**src/rtl/ahb_chk_pkg.sv**
```systemverilog
// Shared types and helpers for the AHB-Lite protocol checker.
// Holds transfer/burst encodings, rule ids and address arithmetic.
package ahb_chk_pkg;

    localparam int NUM_CHECKS = 8;

    typedef enum logic [1:0] {
        TR_IDLE   = 2'd0,
        TR_BUSY   = 2'd1,
        TR_NONSEQ = 2'd2,
        TR_SEQ    = 2'd3
    } htrans_e;

    typedef enum logic [2:0] {
        HB_SINGLE = 3'd0,
        HB_INCR   = 3'd1,
        HB_WRAP4  = 3'd2,
        HB_INCR4  = 3'd3,
        HB_WRAP8  = 3'd4,
        HB_INCR8  = 3'd5,
        HB_WRAP16 = 3'd6,
        HB_INCR16 = 3'd7
    } hburst_e;

    typedef enum logic [2:0] {
        CHK_STAB         = 3'd0,
        CHK_SEQ_NO_BURST = 3'd1,
        CHK_ADDR_SEQ     = 3'd2,
        CHK_EARLY_TERM   = 3'd3,
        CHK_SIZE         = 3'd4,
        CHK_ALIGN        = 3'd5,
        CHK_KB_CROSS     = 3'd6,
        CHK_ERR_RESP     = 3'd7
    } chk_id_e;

    typedef enum logic [1:0] {
        BT_IDLE       = 2'd0,
        BT_INCR_UNDEF = 2'd1,
        BT_FIXED      = 2'd2
    } bt_state_e;

    // Beat count of a fixed burst; 0 for undefined-length INCR.
    function automatic logic [4:0] burst_len(hburst_e hb);
        unique case (hb)
            HB_SINGLE:          return 5'd1;
            HB_WRAP4, HB_INCR4: return 5'd4;
            HB_WRAP8, HB_INCR8: return 5'd8;
            HB_WRAP16, HB_INCR16: return 5'd16;
            default:            return 5'd0;
        endcase
    endfunction

    // Odd encodings are the incrementing burst types.
    function automatic logic is_incr(hburst_e hb);
        return hb[0];
    endfunction

    function automatic logic is_wrap(hburst_e hb);
        return !hb[0] && (hb != HB_SINGLE);
    endfunction

    // Address of the beat following addr within its burst.
    function automatic logic [63:0] next_addr(
        logic [63:0] addr,
        logic [2:0]  hsize,
        hburst_e     hb
    );
        logic [63:0] inc;
        logic [63:0] mask;
        inc  = 64'd1 << hsize;
        mask = ({59'd0, burst_len(hb)} << hsize) - 64'd1;
        if (is_wrap(hb)) begin
            return (addr & ~mask) | ((addr + inc) & mask);
        end
        return addr + inc;
    endfunction

endpackage

```
**src/rtl/ahb_burst_tracker.sv**
```systemverilog
// Follows the burst in progress: state, beats left, next address,
// 1KB page of the last beat and whether an ERROR hit this burst.
module ahb_burst_tracker
    import ahb_chk_pkg::*;
#(
    parameter int ADDR_WIDTH = 32
) (
    input  logic                   hclk,
    input  logic                   hresetn,
    input  logic                   acc,
    input  htrans_e                htrans,
    input  hburst_e                hburst,
    input  logic [2:0]             hsize,
    input  logic [ADDR_WIDTH-1:0]  haddr,
    input  logic                   hready,
    input  logic                   hresp,
    output bt_state_e              state,
    output logic [3:0]             remaining,
    output logic [ADDR_WIDTH-11:0] prev_page,
    output logic [ADDR_WIDTH-1:0]  exp_addr,
    output logic                   err_seen
);

    bt_state_e              state_n;
    logic [3:0]             rem_n;
    logic [ADDR_WIDTH-11:0] page_n;
    logic [ADDR_WIDTH-1:0]  exp_n;
    logic                   err_n;
    logic [ADDR_WIDTH-1:0]  nxt;

    assign nxt = ADDR_WIDTH'(next_addr(64'(haddr), hsize, hburst));

    // Next-state: a new NONSEQ restarts, SEQ counts down, ERROR ends.
    always_comb begin
        state_n = state;
        rem_n   = remaining;
        page_n  = prev_page;
        exp_n   = exp_addr;
        err_n   = err_seen;
        if (hresp && state != BT_IDLE) begin
            err_n = 1'b1;
        end
        if (acc && htrans == TR_NONSEQ) begin
            err_n  = 1'b0;
            page_n = haddr[ADDR_WIDTH-1:10];
            exp_n  = nxt;
            unique case (hburst)
                HB_SINGLE: state_n = BT_IDLE;
                HB_INCR:   state_n = BT_INCR_UNDEF;
                default: begin
                    state_n = BT_FIXED;
                    rem_n   = 4'(burst_len(hburst) - 5'd1);
                end
            endcase
        end else if (acc && htrans == TR_SEQ) begin
            page_n = haddr[ADDR_WIDTH-1:10];
            exp_n  = nxt;
            if (state == BT_FIXED) begin
                rem_n = remaining - 4'd1;
                if (remaining == 4'd1) begin
                    state_n = BT_IDLE;
                end
            end
        end else if (hresp && hready && state != BT_IDLE) begin
            state_n = BT_IDLE;
        end else if (htrans == TR_IDLE && hready) begin
            state_n = BT_IDLE;
        end
        if (state_n != BT_FIXED) begin
            rem_n = 4'd0;
        end
    end

    // Tracker registers; reset discards any burst in flight.
    always_ff @(posedge hclk or negedge hresetn) begin
        if (!hresetn) begin
            state     <= BT_IDLE;
            remaining <= 4'd0;
            prev_page <= '0;
            exp_addr  <= '0;
            err_seen  <= 1'b0;
        end else begin
            state     <= state_n;
            remaining <= rem_n;
            prev_page <= page_n;
            exp_addr  <= exp_n;
            err_seen  <= err_n;
        end
    end

endmodule

```
**config.mk**
```make
export PLATFORM = ihp-sg13g2
export DESIGN_NAME = ahb_burst_tracker
export DESIGN_NICKNAME = d
export VERILOG_FILES = /design/src/rtl/ahb_chk_pkg.sv /design/src/rtl/ahb_burst_tracker.sv
export SDC_FILE = /design/constraint.sdc
export NUM_CORES = 1
export LEC_CHECK = 0
export BUFFER_PORTS_ARGS = -buffer_cell sg13g2_buf_2
export CAP_MARGIN = 40
export CORE_ASPECT_RATIO = 1.75
export CORE_MARGIN = 24
export CORE_UTILIZATION = 58
export CTS_CLUSTER_DIAMETER = 60
export DETAILED_ROUTE_END_ITERATION = 10
export GPL_TIMING_DRIVEN = 0
export PLACE_DENSITY = 0.88
export RECOVER_POWER = 50
export SLEW_MARGIN = 20
export SYNTH_ARGS = -nofsm -noshare
export SYNTH_HDL_FRONTEND = slang
export SYNTH_SLANG_ARGS = --single-unit
```
**constraint.sdc**
```tcl
create_clock -name hclk -period 2.25 [get_ports hclk]
set_input_delay 0 -clock hclk [delete_from_list [all_inputs] [get_ports hclk]]
set_output_delay 0 -clock hclk [all_outputs]
set_load 0.01 [all_outputs]
```
# Yosys cells after proc, flatten, opt, wreduce, memory -nomap -nowiden

Cells that the tools add are included.

Register bits after elaboration: 61
Output and inout bits: 61

$add $sub $neg: 4
Equal/unequal tests: 13
Shift-type cells: 2
Multiplexer cells: 25
Bitwise logic cells: 4
Reduce and logical (&&, ||, !) cells: 21

Operators with widths:

| cell                                                                  | count |
|---|---|
| 32-bit two-way mux                                                    | 4 |
| 32-bit bitwise AND                                                    | 2 |
| 22-bit two-way mux                                                    | 2 |
| 32-bit adder                                                          | 1 |
| 32-bit inverter                                                       | 1 |
| 32-bit bitwise OR                                                     | 1 |
| 1-bit by 3-bit << shifter with 32-bit output, first input constant    | 1 |
| 5-bit by 3-bit << shifter with 32-bit output                          | 1 |
| 32-bit by 1-bit subtractor with 32-bit output, second input constant  | 1 |
| 4-bit two-way mux                                                     | 7 |
| 5-bit one-hot mux with 4 select lines                                 | 1 |
| 3-bit equality test, second input constant                            | 4 |
| 2-bit two-way mux                                                     | 6 |
| 4-bit one-hot mux with 3 select lines                                 | 1 |
| 3-bit nonzero test                                                    | 3 |
| 2-bit OR reduction                                                    | 4 |
| 4-bit by 1-bit subtractor with 4-bit output, second input constant    | 2 |
| 1-bit logical AND                                                     | 7 |
| 2-bit equality test, second input constant                            | 3 |
| 3-bit by 2-bit equality test with 1-bit output, second input constant | 2 |
| 2-bit nonzero test                                                    | 3 |
| 4-bit by 1-bit equality test with 1-bit output, second input constant | 1 |
| 2-bit one-hot mux with 2 select lines                                 | 1 |
| 3-bit by 1-bit equality test with 1-bit output, second input constant | 1 |
| other kinds (7)                                                       | 9 |

# Longest topological paths before layout

Gate-level depths: netlist of run 1.

Word-level depth: 12
Depth in mapped cells: 9
Mapped depth without buffers: 6

# Worst setup path after synthesis of run 1

OpenSTA, ideal clock, no wires.

Path kind: in2reg
From: input hsize[1]
To: register exp_addr[14]
Setup time: 0.126 ns
Arrival time: 0.898 ns
Required time: 2.124 ns
Slack: 1.225 ns
Cell stages on the path: 9
Path through: buf_8 o21ai_1 a221oi_1 buf_2 nor3_2 buf_2 nor4_1 xnor2_1 o21ai_1

Word-level cells in the longest chain between the ends: 9
Elaborated cells on any way between the ends: 12
Those cells by class: 2 x add/sub; 2 x shift; 4 x mux; 4 x bitwise

Ends and longest elaborated chain:

| what                                          | RTL line                | source |
|---|---|---|
| from (decl)                                   | ahb_burst_tracker.sv:13 | `input logic [2:0] hsize,` |
| 5-bit by 3-bit << shifter with 32-bit output  | ahb_chk_pkg.sv:71       | `mask = ({59'd0, burst_len(hb)} << hsize) - 64'd1;` |
| 32-bit by 1-bit subtractor with 32-bit output | ahb_chk_pkg.sv:71       |  |
| 32-bit inverter                               | ahb_chk_pkg.sv:73       | `return (addr & ~mask) \| ((addr + inc) & mask);` |
| 32-bit bitwise AND                            | ahb_chk_pkg.sv:73       |  |
| 32-bit bitwise OR                             | ahb_chk_pkg.sv:73       |  |
| 32-bit two-way mux                            | ahb_chk_pkg.sv:72       | `if (is_wrap(hb)) begin` |
| 32-bit two-way mux (*)                        | ahb_chk_pkg.sv:75       | `return addr + inc;` |
| 32-bit two-way mux                            | ahb_burst_tracker.sv:55 | `end else if (acc && htrans == TR_SEQ) begin` |
| 32-bit two-way mux (*)                        | ahb_burst_tracker.sv:43 | `if (acc && htrans == TR_NONSEQ) begin` |
| to (signal assigned)                          | ahb_burst_tracker.sv:86 | `exp_addr <= exp_n;` |
| to (decl)                                     | ahb_burst_tracker.sv:20 | `output logic [ADDR_WIDTH-1:0] exp_addr,` |

Every way passes the cells marked *; elsewhere a longest branch is shown, timed or not. The select of a mux whose other input is x is not followed.
A chain may end at the register's enable or synchronous reset.

# Worst setup path in the final report of run 1

From: input haddr[1]
To: register exp_addr[26]

Word-level cells in the longest chain between the ends: 7

Ends and longest elaborated chain:

| what                   | RTL line                             | source |
|---|---|---|
| from (decl)            | ahb_burst_tracker.sv:14              | `input logic [ADDR_WIDTH-1:0] haddr,` |
| 32-bit adder (*)       | ahb_chk_pkg.sv:73, ahb_chk_pkg.sv:75 |  |
| 32-bit bitwise AND     | ahb_chk_pkg.sv:73                    |  |
| 32-bit bitwise OR      | ahb_chk_pkg.sv:73                    |  |
| 32-bit two-way mux     | ahb_chk_pkg.sv:72                    |  |
| 32-bit two-way mux (*) | ahb_chk_pkg.sv:75                    |  |
| 32-bit two-way mux     | ahb_burst_tracker.sv:55              |  |
| 32-bit two-way mux (*) | ahb_burst_tracker.sv:43              |  |

Marked as above.

==> results of run 1 <==
-- area by class of cell --
| class | count | share of cell area (%) |
|---|---|---|
| Inverter | 19 | 1.24 |
| Buffer | 35 | 4.40 |
| Clock inverter | 3 | 0.190 |
| Clock buffer | 17 | 4.55 |
| Timing Repair Buffer | 166 | 18.7 |
| Multi-Input combinational cell | 301 | 36.2 |
| Sequential cell | 61 | 34.7 |
-- timing repair --
item	4_1_cts	5_1_grt
endpoints found under the setup margin	0	0
setup buffers	0	0
hold buffers	39	0
hold endpoints to repair	59	0
-- report_power, final --
group          internal [mW]  total (mW)  switching, mW
Sequential              1.63        1.68         0.0543
Combinational          0.214       0.491          0.277
Clock                  0.539       0.867          0.328
Total                   2.38        3.04          0.659
-- worst max-delay path: cells and delay by family --
family          cells  cell delay [ns]
simple gates        3             0.54
xor+xnor            1             0.17
buf+inv             5             0.87
compound gates      2             0.38
-- cell usage after synthesis (9+ instances only) --
master	n
and2_1	11
nor2_1	10
nand3_1	15
buf_1	20
nor4_1	22
xnor2_1	30
dfrbpq_1	61
a21oi_1	14
buf_2	10
nor3_1	10
nand2b_1	10
o21ai_1	63
nand2_1	57
nand4_1	9
inv_1	17
mux2_1	18
-- how the worst max path moves through the flow --
stage                        start                       end  slack, ns  depth (start not counted)
after floorplan           hsize[1]  exp_addr[14]$_DFFE_PN0P_       1.23                          9
after global placement    haddr[2]  exp_addr[26]$_DFFE_PN0P_       1.02                          9
after detailed placement  hsize[0]  exp_addr[31]$_DFFE_PN0P_       0.75                         11
after CTS                 haddr[6]  exp_addr[31]$_DFFE_PN0P_       0.78                         10
after global routing      haddr[6]  exp_addr[26]$_DFFE_PN0P_       0.30                         10
final                     haddr[1]  exp_addr[26]$_DFFE_PN0P_       0.45                         11
-- routing by layer --
metal | vias up | track usage (%)
Metal5 | - | 0
Metal4 | 6 | 2.91
Metal3 | 311 | 13.0
Metal2 | 1875 | 30.5
Metal1 | 1868 | -
-- stage by stage --
step                power [mW]  setup WS (ns)  cell area (µm²)  utilization [%]
detailed placement        2.16          0.746             7680             70.4
finish                    3.04          0.454             8610             78.9
global placement          2.12           1.02             7430             68.1
global route              3.15          0.298             8610             78.9
CTS                       3.05          0.781             8730             80.0
floorplan                 1.91           1.23             6590                -
-- flip-flops by register name (all words and copies together), names as in the netlist --
| signal | cells |
|---|---|
| err_seen | 1 |
| exp_addr | 32 |
| remaining | 4 |
| prev_page | 22 |
| state | 2 |
-- logic make-up after synthesis --
family | synth area share [%]
flops | 45.3
xor+xnor | 7.49
mux | 4.96
buf+inv | 7.38
simple gates | 21.5
compound gates | 13.3
==> impl_metrics.py, run 1 <==
metrics = {
    "sta": {
        "setup_viol": 0,
        "fanout_violations": 1,
        "fin_worst_skew_ns": 0.00284,
        "final.period_utilization_pct": 79.8,
        "whs_ns": 0.0191,
        "drv_slew": 0,
        "rsz0062_at_grt": "false",
        "tightest_slew_ns": 0.431,
        "tns_ns": 0,
        "worst_slew_margin_rel_pct": 82.8,
        "fmax_mhz": 557,
        "min_period_ns": 1.80,
        "hold_violations": 0,
    },
    "hold_path": {
        "min_to": "state[1]$_DFF_PN0_",
        "hold-path-cell-count": 4,
        "hold_path_class": "primary input to register",
        "worstHoldStart": "hburst[2]",
    },
    "grt": {
        "grt_pass1_wl_um": 28900,
        "grt_pass1_vias": 3857,
        "grt-ovfl-total": 0,
        "grt_max_degree": 17,
        "antenna_found_initial": 0,
        "gr-usage-all-layers_pct": 11.1,
    },
    "cells_and_area": {
        "multi_input_area_mm2": 0.00312,
        "final_cell_mix": "117 x buf_1, 63 x o21ai_1, 61 x dfrbpq_1",
        "nFillCells": 464,
        "seqCellArea_mm2": 0.00299,
        "syn_to_final_growth_pct": 30.7,
        "final_cells": 602,
        "drive_gt1_share_pct": 11.1,
        "nets": 646,
        "layout_commonest_cell": "buf_1",
        "antenna_cells": 0,
    },
    "worst_setup_path": {
        "crit_type": "primary input to register",
        "cp-start-kind": "primary input",
        "worstReg2RegStart": "state[0]$_DFF_PN0_",
        "cp.arrival_ns": 1.96,
        "endpoint_kind": "register",
        "cp_cell_sequence": "dlygate4sd3_1, buf_2, nand2_1, a221oi_1, buf_2, nor3_2, buf_2, buf_1, nor4_1, xnor2_1, o21ai_1",
        "cpMostUsedCell": "buf_2",
        "crit_required_ns": 2.41,
        "reg2reg_depth": 6,
        "rr_endpoint": "state[0]$_DFF_PN0_",
        "slowest_stage": "nor4_1",
        "reg2reg_slack_ns": 0.90,
        "slowest_delay_ns": 0.41,
        "cp_max_fo": 8,
    },
    "power_and_ir_drop": {
        "ir_worst_vdd_mv": 4.00,
        "powerDensity_mw_per_mm2": 353,
        "p_leak_nw": 211,
    },
    "die": {
        "fp.dieH_um": 189,
        "nWellTaps": 0,
        "ios": 106,
        "initial_core_util_pct": 60.4,
        "coreArea_mm2": 0.0109,
        "die_area_mm2": 0.0243,
        "rows": 36,
        "die_w_um": 129,
    },
    "synthesis": {
        "synth.largest_area_cell": "dfrbpq_1",
        "synth_cell_types": 34,
        "syn_area_per_cell_um2": 15.8,
        "ys_warn_count": 1,
        "syn_nets": 461,
        "syn_area_mm2": 0.00659,
        "syn_inst": 416,
        "synth_ff_type": "dfrbpq_1",
        "netlist.area_leader.share_pct": 45.3,
        "ys_ff_latch": 61,
        "seq_area_frac_synth_pct": 45.3,
        "synthTopCellsByArea": "dfrbpq_1 45%, o21ai_1 8.7%, xnor2_1 6.6%",
    },
    "clocking": {
        "cts.sinks": 61,
        "clock_path_buffers": 2,
        "clk_pin_slew_worst_paths_ns": 0.04,
        "ctsResizeCount": 0,
        "cts_htree_levels": 4,
        "clock_latency_ns": 0.33,
        "cts_root_buf": "buf_4",
        "cts_tree": "built",
        "numCtsBuffers": 17,
    },
    "route": {
        "drt-total-wl_um": 19400,
        "wl_per_cell_um": 32.2,
        "wl_metal4_um": 2770,
        "dr.pass1.iters": 5,
        "postRouteAntennaNets": 0,
        "vias_per_cell": 6.74,
        "drc": 0,
        "vias": 4060,
        "dr_wl_metal3_um": 6660,
        "drt-initial-drc-count": 332,
        "routedLengthmetal2_um": 9970,
        "highest_layer": "Metal5",
    },
    "run_status": {
        "status": "complete, but fails checks",
        "violations": "max-fanout violations",
    },
    "place": {
        "globalplace.congestion": 0.516,
        "portBuffers": 93,
        "dp.cells": 543,
        "hpwlAfterDp_um": 13800,
    },
    "job": {
        "drv_cap": 0,
    },
}
Note: power is estimated with default switching activity, not from simulation.
==> inputs of run 2 (changes only) <==
--- a/config.mk
+++ b/config.mk
@@ -9,11 +9,11 @@
 export CAP_MARGIN = 40
 export CORE_ASPECT_RATIO = 1.75
 export CORE_MARGIN = 24
-export CORE_UTILIZATION = 58
+export CORE_UTILIZATION = 49
 export CTS_CLUSTER_DIAMETER = 60
 export DETAILED_ROUTE_END_ITERATION = 10
 export GPL_TIMING_DRIVEN = 0
-export PLACE_DENSITY = 0.88
+export PLACE_DENSITY = 0.79
 export RECOVER_POWER = 50
 export SLEW_MARGIN = 20
 export SYNTH_ARGS = -nofsm -noshare
==> constraint.sdc (replaced) <==
create_clock -name hclk -period 1.6 [get_ports hclk]
set_input_delay 0 -clock hclk [delete_from_list [all_inputs] [get_ports hclk]]
set_output_delay 0 -clock hclk [all_outputs]
set_load 0.01 [all_outputs]
==> run 2 against run 1 <==
Effect of this change:
- the flow still finishes with violations (max-fanout violations)
- sequential power is 41% higher
- combinational power grew 38%
- total power is 67% higher
- utilization down 9.4 points
- die area increased by 12%
- worst setup slack lost 0.32 ns
- sequential cell count unchanged
==> impl_metrics.py, run 2 (synthesis results as in run 1) <==
metrics = {
    "run_status": {
        "status": "complete, but fails checks",
        "violations": "max-fanout violations",
    },
    "place": {
        "hpwlAfterDp_um": 13600,
        "globalplace.congestion": 0.526,
        "pre_cts_slack_ns": 0.0666,
        "dp.cells": 544,
        "portBuffers": 93,
    },
    "die": {
        "coreArea_mm2": 0.0129,
        "ios": 106,
        "rows": 39,
        "die_area_mm2": 0.0273,
        "nWellTaps": 0,
        "die_w_um": 136,
        "initial_core_util_pct": 51.2,
        "fp.dieH_um": 201,
    },
    "worst_setup_path": {
        "reg2reg_depth": 6,
        "reg2reg_slack_ns": 0.31,
        "slowest_delay_ns": 0.35,
        "slowest_stage": "dlygate4sd3_1",
        "crit_family": "buffers and inverters",
        "cp_max_fo": 8,
        "worstSetupPathDepth": 11,
        "cp-start-kind": "primary input",
        "critical_path_buf_inv_count": 5,
        "cp.arrival_ns": 1.63,
        "crit_required_ns": 1.77,
        "crit_end": "exp_addr[31]$_DFFE_PN0P_",
        "endpoint_kind": "register",
        "cp_cell_sequence": "dlygate4sd3_1, buf_2, nand2_1, a221oi_1, buf_2, nor3_2, buf_2, buf_1, nor4_1, xnor2_1, o21ai_1",
        "worstReg2RegStart": "state[0]$_DFF_PN0_",
        "crit_start": "haddr[2]",
        "cpMostUsedCell": "buf_2",
        "rr_endpoint": "state[0]$_DFF_PN0_",
        "crit_type": "primary input to register",
    },
    "power_and_ir_drop": {
        "p_leak_nw": 317,
        "powerDensity_mw_per_mm2": 568,
        "ir_worst_vdd_mv": 5.13,
    },
    "cells_and_area": {
        "syn_to_final_growth_pct": 36.0,
        "reg_top3": "exp_addr x32, prev_page x22, remaining x4",
        "nets": 643,
        "final_cell_mix": "90 x buf_1, 68 x buf_2, 63 x o21ai_1",
        "drive_gt1_share_pct": 15.9,
        "antenna_cells": 0,
        "layout_commonest_cell": "buf_1",
        "top_register": "exp_addr",
        "final_cells": 599,
        "largest_reg_flops": 32,
    },
    "sta": {
        "setup_viol": 0,
        "fanout_violations": 1,
        "layout_setup_ws_ns": 0.137,
        "fmax_mhz": 684,
        "hold_violations": 0,
        "whs_ns": 0.0433,
        "drv_slew": 0,
        "tns_ns": 0,
        "final.period_utilization_pct": 91.4,
        "min_period_ns": 1.46,
        "worst_slew_margin_rel_pct": 88.4,
        "fin_worst_skew_ns": 0.000622,
        "tightest_slew_ns": 0.290,
        "rsz0062_at_grt": "false",
    },
    "grt": {
        "use_metal4_pct": 0.441,
        "use_metal2_pct": 26.0,
        "use_metal3_pct": 11.4,
        "grt_pass1_vias": 3616,
        "grt_max_degree": 17,
        "grt-ovfl-total": 0,
        "grt_pass1_wl_um": 26500,
        "busiest_layer": "Metal2",
        "antenna_found_initial": 0,
        "gr-usage-all-layers_pct": 9.04,
    },
    "clocking": {
        "clock_latency_ns": 0.29,
        "numCtsBuffers": 17,
        "clk_pin_slew_worst_paths_ns": 0.03,
        "cts_tree": "built",
        "cts_post_setup_buffers_inserted": 0,
        "cts_htree_levels": 4,
        "clock_path_buffers": 2,
        "cts.sinks": 61,
        "cts_root_buf": "buf_8",
    },
    "hold_path": {
        "worstHoldStart": "hburst[2]",
        "hold_path_class": "primary input to register",
    },
    "route": {
        "drt-total-wl_um": 17500,
        "drt-initial-drc-count": 276,
        "postRouteAntennaNets": 0,
        "vias": 3671,
        "routedLengthmetal2_um": 10000,
        "vias_per_cell": 6.13,
        "drc": 0,
        "wl_per_cell_um": 29.2,
        "dr_wl_metal3_um": 6300,
        "wl_metal4_um": 1200,
        "dr.pass1.iters": 5,
    },
    "job": {
        "drv_cap": 0,
    },
}
==> run 2: cell types whose count changed in the layout (fill, tap and decap cells not counted), sizes merged <==
cell,before,now
dlygate4sd3,39,35
buf,179,180
==> run 2: per-layer routing <==
metal	vias up	share of wire [%]
Metal1	1871	-
Metal2	1645	57
Metal3	155	36
Metal4	0	6.9
Metal5	-	0
==> run 2: cell type report <==
class / instances / area (µm²)
Timing Repair Buffer: 163 / 1610
Fill cell: 617 / 3920
Clock buffer: 17 / 749
Sequential cell: 61 / 2990
Buffer: 35 / 379
Multi-Input combinational cell: 301 / 3120
Clock inverter: 3 / 16.3
Inverter: 19 / 107
==> run 2: worst reg2reg max path, stage by stage (launching register included) <==
cell,delay [ns]
dfrbpq_1,0.21
o21ai_1,0.20
a21oi_1,0.11
o21ai_1,0.11
nand2_1,0.07
o21ai_1,0.08
dlygate4sd3_1,0.38
==> run 2: power breakdown <==
group,switching (mW),internal [mW]
Sequential,0.0704,2.29
Combinational,0.365,0.311
Clock,0.552,1.50
Total,0.987,4.10
==> run 2: what timing repair did <==
action,4_1_cts,5_1_grt
endpoints found under the hold margin,53,0
hold buffers,35,0
resized for setup,0,0
==> run 2: how the worst min path moves through the flow <==
stage	to	slack (ns)	cells after the start
3_3_place_gp	prev_page[21]$_DFFE_PN0P_	0.21	2
6_report	state[1]$_DFF_PN0_	0.04	4
5_1_grt	remaining[3]$_DFFE_PN0P_	0.05	4
3_5_place_dp	prev_page[8]$_DFFE_PN0P_	0.22	2
4_1_cts	remaining[3]$_DFFE_PN0P_	0.02	4
2_1_floorplan	err_seen$_DFFE_PN0P_	0.1	0
==> run 2: stage by stage <==
stage / area, µm² / power (mW) / utilization, %
2_1_floorplan: 6590 / 2.69 / -
3_3_place_gp: 7430 / 2.99 / 57.7
3_5_place_dp: 7690 / 3.03 / 59.7
4_1_cts: 9020 / 5.14 / 70.1
5_1_grt: 8960 / 5.27 / 69.6
6_report: 8960 / 5.09 / 69.6
==> inputs of run 3 (changes only) <==
--- a/config.mk
+++ b/config.mk
@@ -7,9 +7,11 @@
 export LEC_CHECK = 0
 export BUFFER_PORTS_ARGS = -buffer_cell sg13g2_buf_2
 export CAP_MARGIN = 40
+export CELL_PAD_IN_SITES_DETAIL_PLACEMENT = 1
+export CELL_PAD_IN_SITES_GLOBAL_PLACEMENT = 2
 export CORE_ASPECT_RATIO = 1.75
 export CORE_MARGIN = 24
-export CORE_UTILIZATION = 49
+export CORE_UTILIZATION = 31
 export CTS_CLUSTER_DIAMETER = 60
 export DETAILED_ROUTE_END_ITERATION = 10
 export GPL_TIMING_DRIVEN = 0
==> run 3 against run 2 <==
Effect of this change:
- the run still ends with max-fanout violations unresolved
- combinational power rose by 1%
- sequential cell count did not move
- fmax fell by 5.9%
- clock power rose by 2%
- critical path depth did not move
- utilization fell by 26 points
- sequential share of layout area fell by 0.11 points
- cell area rose by 0.32%
- critical path type unchanged
- critical endpoint is now exp_addr[27]$_DFFE_PN0P_
==> impl_metrics.py, run 3 (synthesis results as in run 1) <==
metrics = {
    "cells_and_area": {
        "drive_gt1_share_pct": 12.4,
        "seqCellArea_mm2": 0.00299,
        "final_cell_mix": "110 x buf_1, 63 x o21ai_1, 61 x dfrbpq_1",
        "nets": 647,
        "layout_commonest_cell": "buf_1",
        "antenna_cells": 0,
        "nFillCells": 1470,
        "top_register": "exp_addr",
        "largest_reg_flops": 32,
        "final_cells": 603,
        "syn_to_final_growth_pct": 36.4,
        "design_area_mm2": 0.00899,
        "multi_input_area_mm2": 0.00312,
        "final_core_util_pct": 43.3,
        "reg_top3": "exp_addr x32, prev_page x22, remaining x4",
    },
    "route": {
        "postRouteAntennaNets": 0,
        "vias_per_cell": 6.19,
        "dr.pass1.iters": 4,
        "wl_per_cell_um": 33.3,
        "drc": 0,
        "drt-initial-drc-count": 237,
        "drt-total-wl_um": 20100,
        "vias": 3732,
    },
    "worst_setup_path": {
        "reg2reg_slack_ns": 0.29,
        "cp_cell_sequence": "dlygate4sd3_1, buf_2, nand2_1, a221oi_1, buf_2, nor3_2, buf_2, buf_1, nor4_1, xnor2_1, o21ai_1",
        "cp.arrival_ns": 1.73,
        "worstSetupPathDepth": 11,
        "crit_required_ns": 1.77,
        "rr_endpoint": "state[0]$_DFF_PN0_",
        "endpoint_kind": "register",
        "crit_family": "buffers and inverters",
        "reg2reg_depth": 6,
        "critical_path_buf_inv_count": 5,
        "slowest_delay_ns": 0.35,
        "cp_max_fo": 8,
        "worstReg2RegStart": "state[0]$_DFF_PN0_",
        "cp-start-kind": "primary input",
        "cpMostUsedCell": "buf_2",
        "slowest_stage": "dlygate4sd3_1",
        "crit_type": "primary input to register",
    },
    "run_status": {
        "status": "complete, but fails checks",
        "violations": "max-fanout violations",
    },
    "place": {
        "dpl_cell_area_mm2": 0.00769,
        "dp.cells": 544,
        "hpwlAfterDp_um": 16200,
        "portBuffers": 93,
        "globalplace.congestion": 0.520,
    },
    "grt": {
        "antenna_found_initial": 0,
        "grt-ovfl-total": 0,
        "grt_max_degree": 17,
        "grt_pass1_wl_um": 29400,
        "gr-usage-all-layers_pct": 7.22,
        "grt_pass1_vias": 3850,
    },
    "sta": {
        "drv_slew": 0,
        "worst_slew_margin_rel_pct": 85.9,
        "fin_worst_skew_ns": 0.00102,
        "fanout_violations": 1,
        "min_period_ns": 1.55,
        "hold_violations": 0,
        "fmax_mhz": 643,
        "setup_viol": 0,
        "final.period_utilization_pct": 97.1,
        "tightest_slew_ns": 0.353,
        "rsz0062_at_grt": "false",
    },
    "die": {
        "initial_core_util_pct": 31.7,
        "fp.dieH_um": 241,
        "die_w_um": 158,
        "rows": 50,
        "coreArea_mm2": 0.0208,
        "nWellTaps": 0,
        "ios": 106,
        "die_area_mm2": 0.0381,
    },
    "power_and_ir_drop": {
        "ir_worst_vdd_mv": 5.66,
        "p_leak_nw": 743,
        "powerDensity_mw_per_mm2": 572,
    },
    "clocking": {
        "clk_pin_slew_worst_paths_ns": 0.03,
        "ctsResizeCount": 0,
        "numCtsBuffers": 17,
        "cts.sinks": 61,
        "cts_root_buf": "buf_8",
        "clock_path_buffers": 2,
        "cts_post_setup_buffers_inserted": 0,
        "clock_latency_ns": 0.30,
        "cts_tree": "built",
        "cts_htree_levels": 4,
        "postCtsHoldBufs": 38,
    },
    "hold_path": {
        "hold_path_class": "primary input to async pin",
    },
    "job": {
        "drv_cap": 0,
    },
}
==> run 3: worst max-delay path by stage <==
stage                               end  slack (ns)       from
2_1_floorplan  exp_addr[14]$_DFFE_PN0P_        0.58   hsize[1]
3_5_place_dp   exp_addr[27]$_DFFE_PN0P_       -0.02   hsize[0]
3_3_place_gp   exp_addr[26]$_DFFE_PN0P_        0.25  hburst[1]
6_report       exp_addr[27]$_DFFE_PN0P_        0.05   haddr[2]
5_1_grt        exp_addr[27]$_DFFE_PN0P_        0.01   haddr[8]
4_1_cts        exp_addr[31]$_DFFE_PN0P_        0.08   haddr[8]
==> run 3: area by class of cell <==
cell class | instances | share of cell area (%)
Clock inverter | 3 | 0.182
Timing Repair Buffer | 167 | 18.2
Buffer | 35 | 4.22
Inverter | 19 | 1.19
Clock buffer | 17 | 8.34
Multi-Input combinational cell | 301 | 34.7
Sequential cell | 61 | 33.2
==> run 3: power breakdown <==
part           switching (mW)  total [mW]  internal (mW)
sequential             0.0704        2.36           2.29
combinational           0.383       0.687          0.304
clock                   0.592        2.09           1.50
==> run 3: worst reg2reg max path: stages (launching register included) <==
cell	delay, ns
dfrbpq_1	0.21
o21ai_1	0.21
a21oi_1	0.11
o21ai_1	0.11
nand2_1	0.07
o21ai_1	0.09
dlygate4sd3_1	0.38
==> run 3: metrics by stage <==
step	setup TNS (ns)	hold WS [ns]	total power [mW]	setup WS, ns
2_1_floorplan	0	0.0970	2.69	0.575
3_3_place_gp	0	0.213	3.01	0.246
3_5_place_dp	-0.0456	0.214	3.06	-0.0232
4_1_cts	0	0.00441	5.22	0.0838
5_1_grt	0	0.0297	5.33	0.0120
6_report	0	0.0490	5.14	0.0459
==> run 3: layer usage <==
layer	up-vias	routed length, µm	GRT usage, %
Metal5	-	0	0
Metal1	1869	-	-
Metal4	0	1050	0.352
Metal2	1754	11100	19.6
Metal3	109	7990	9.95
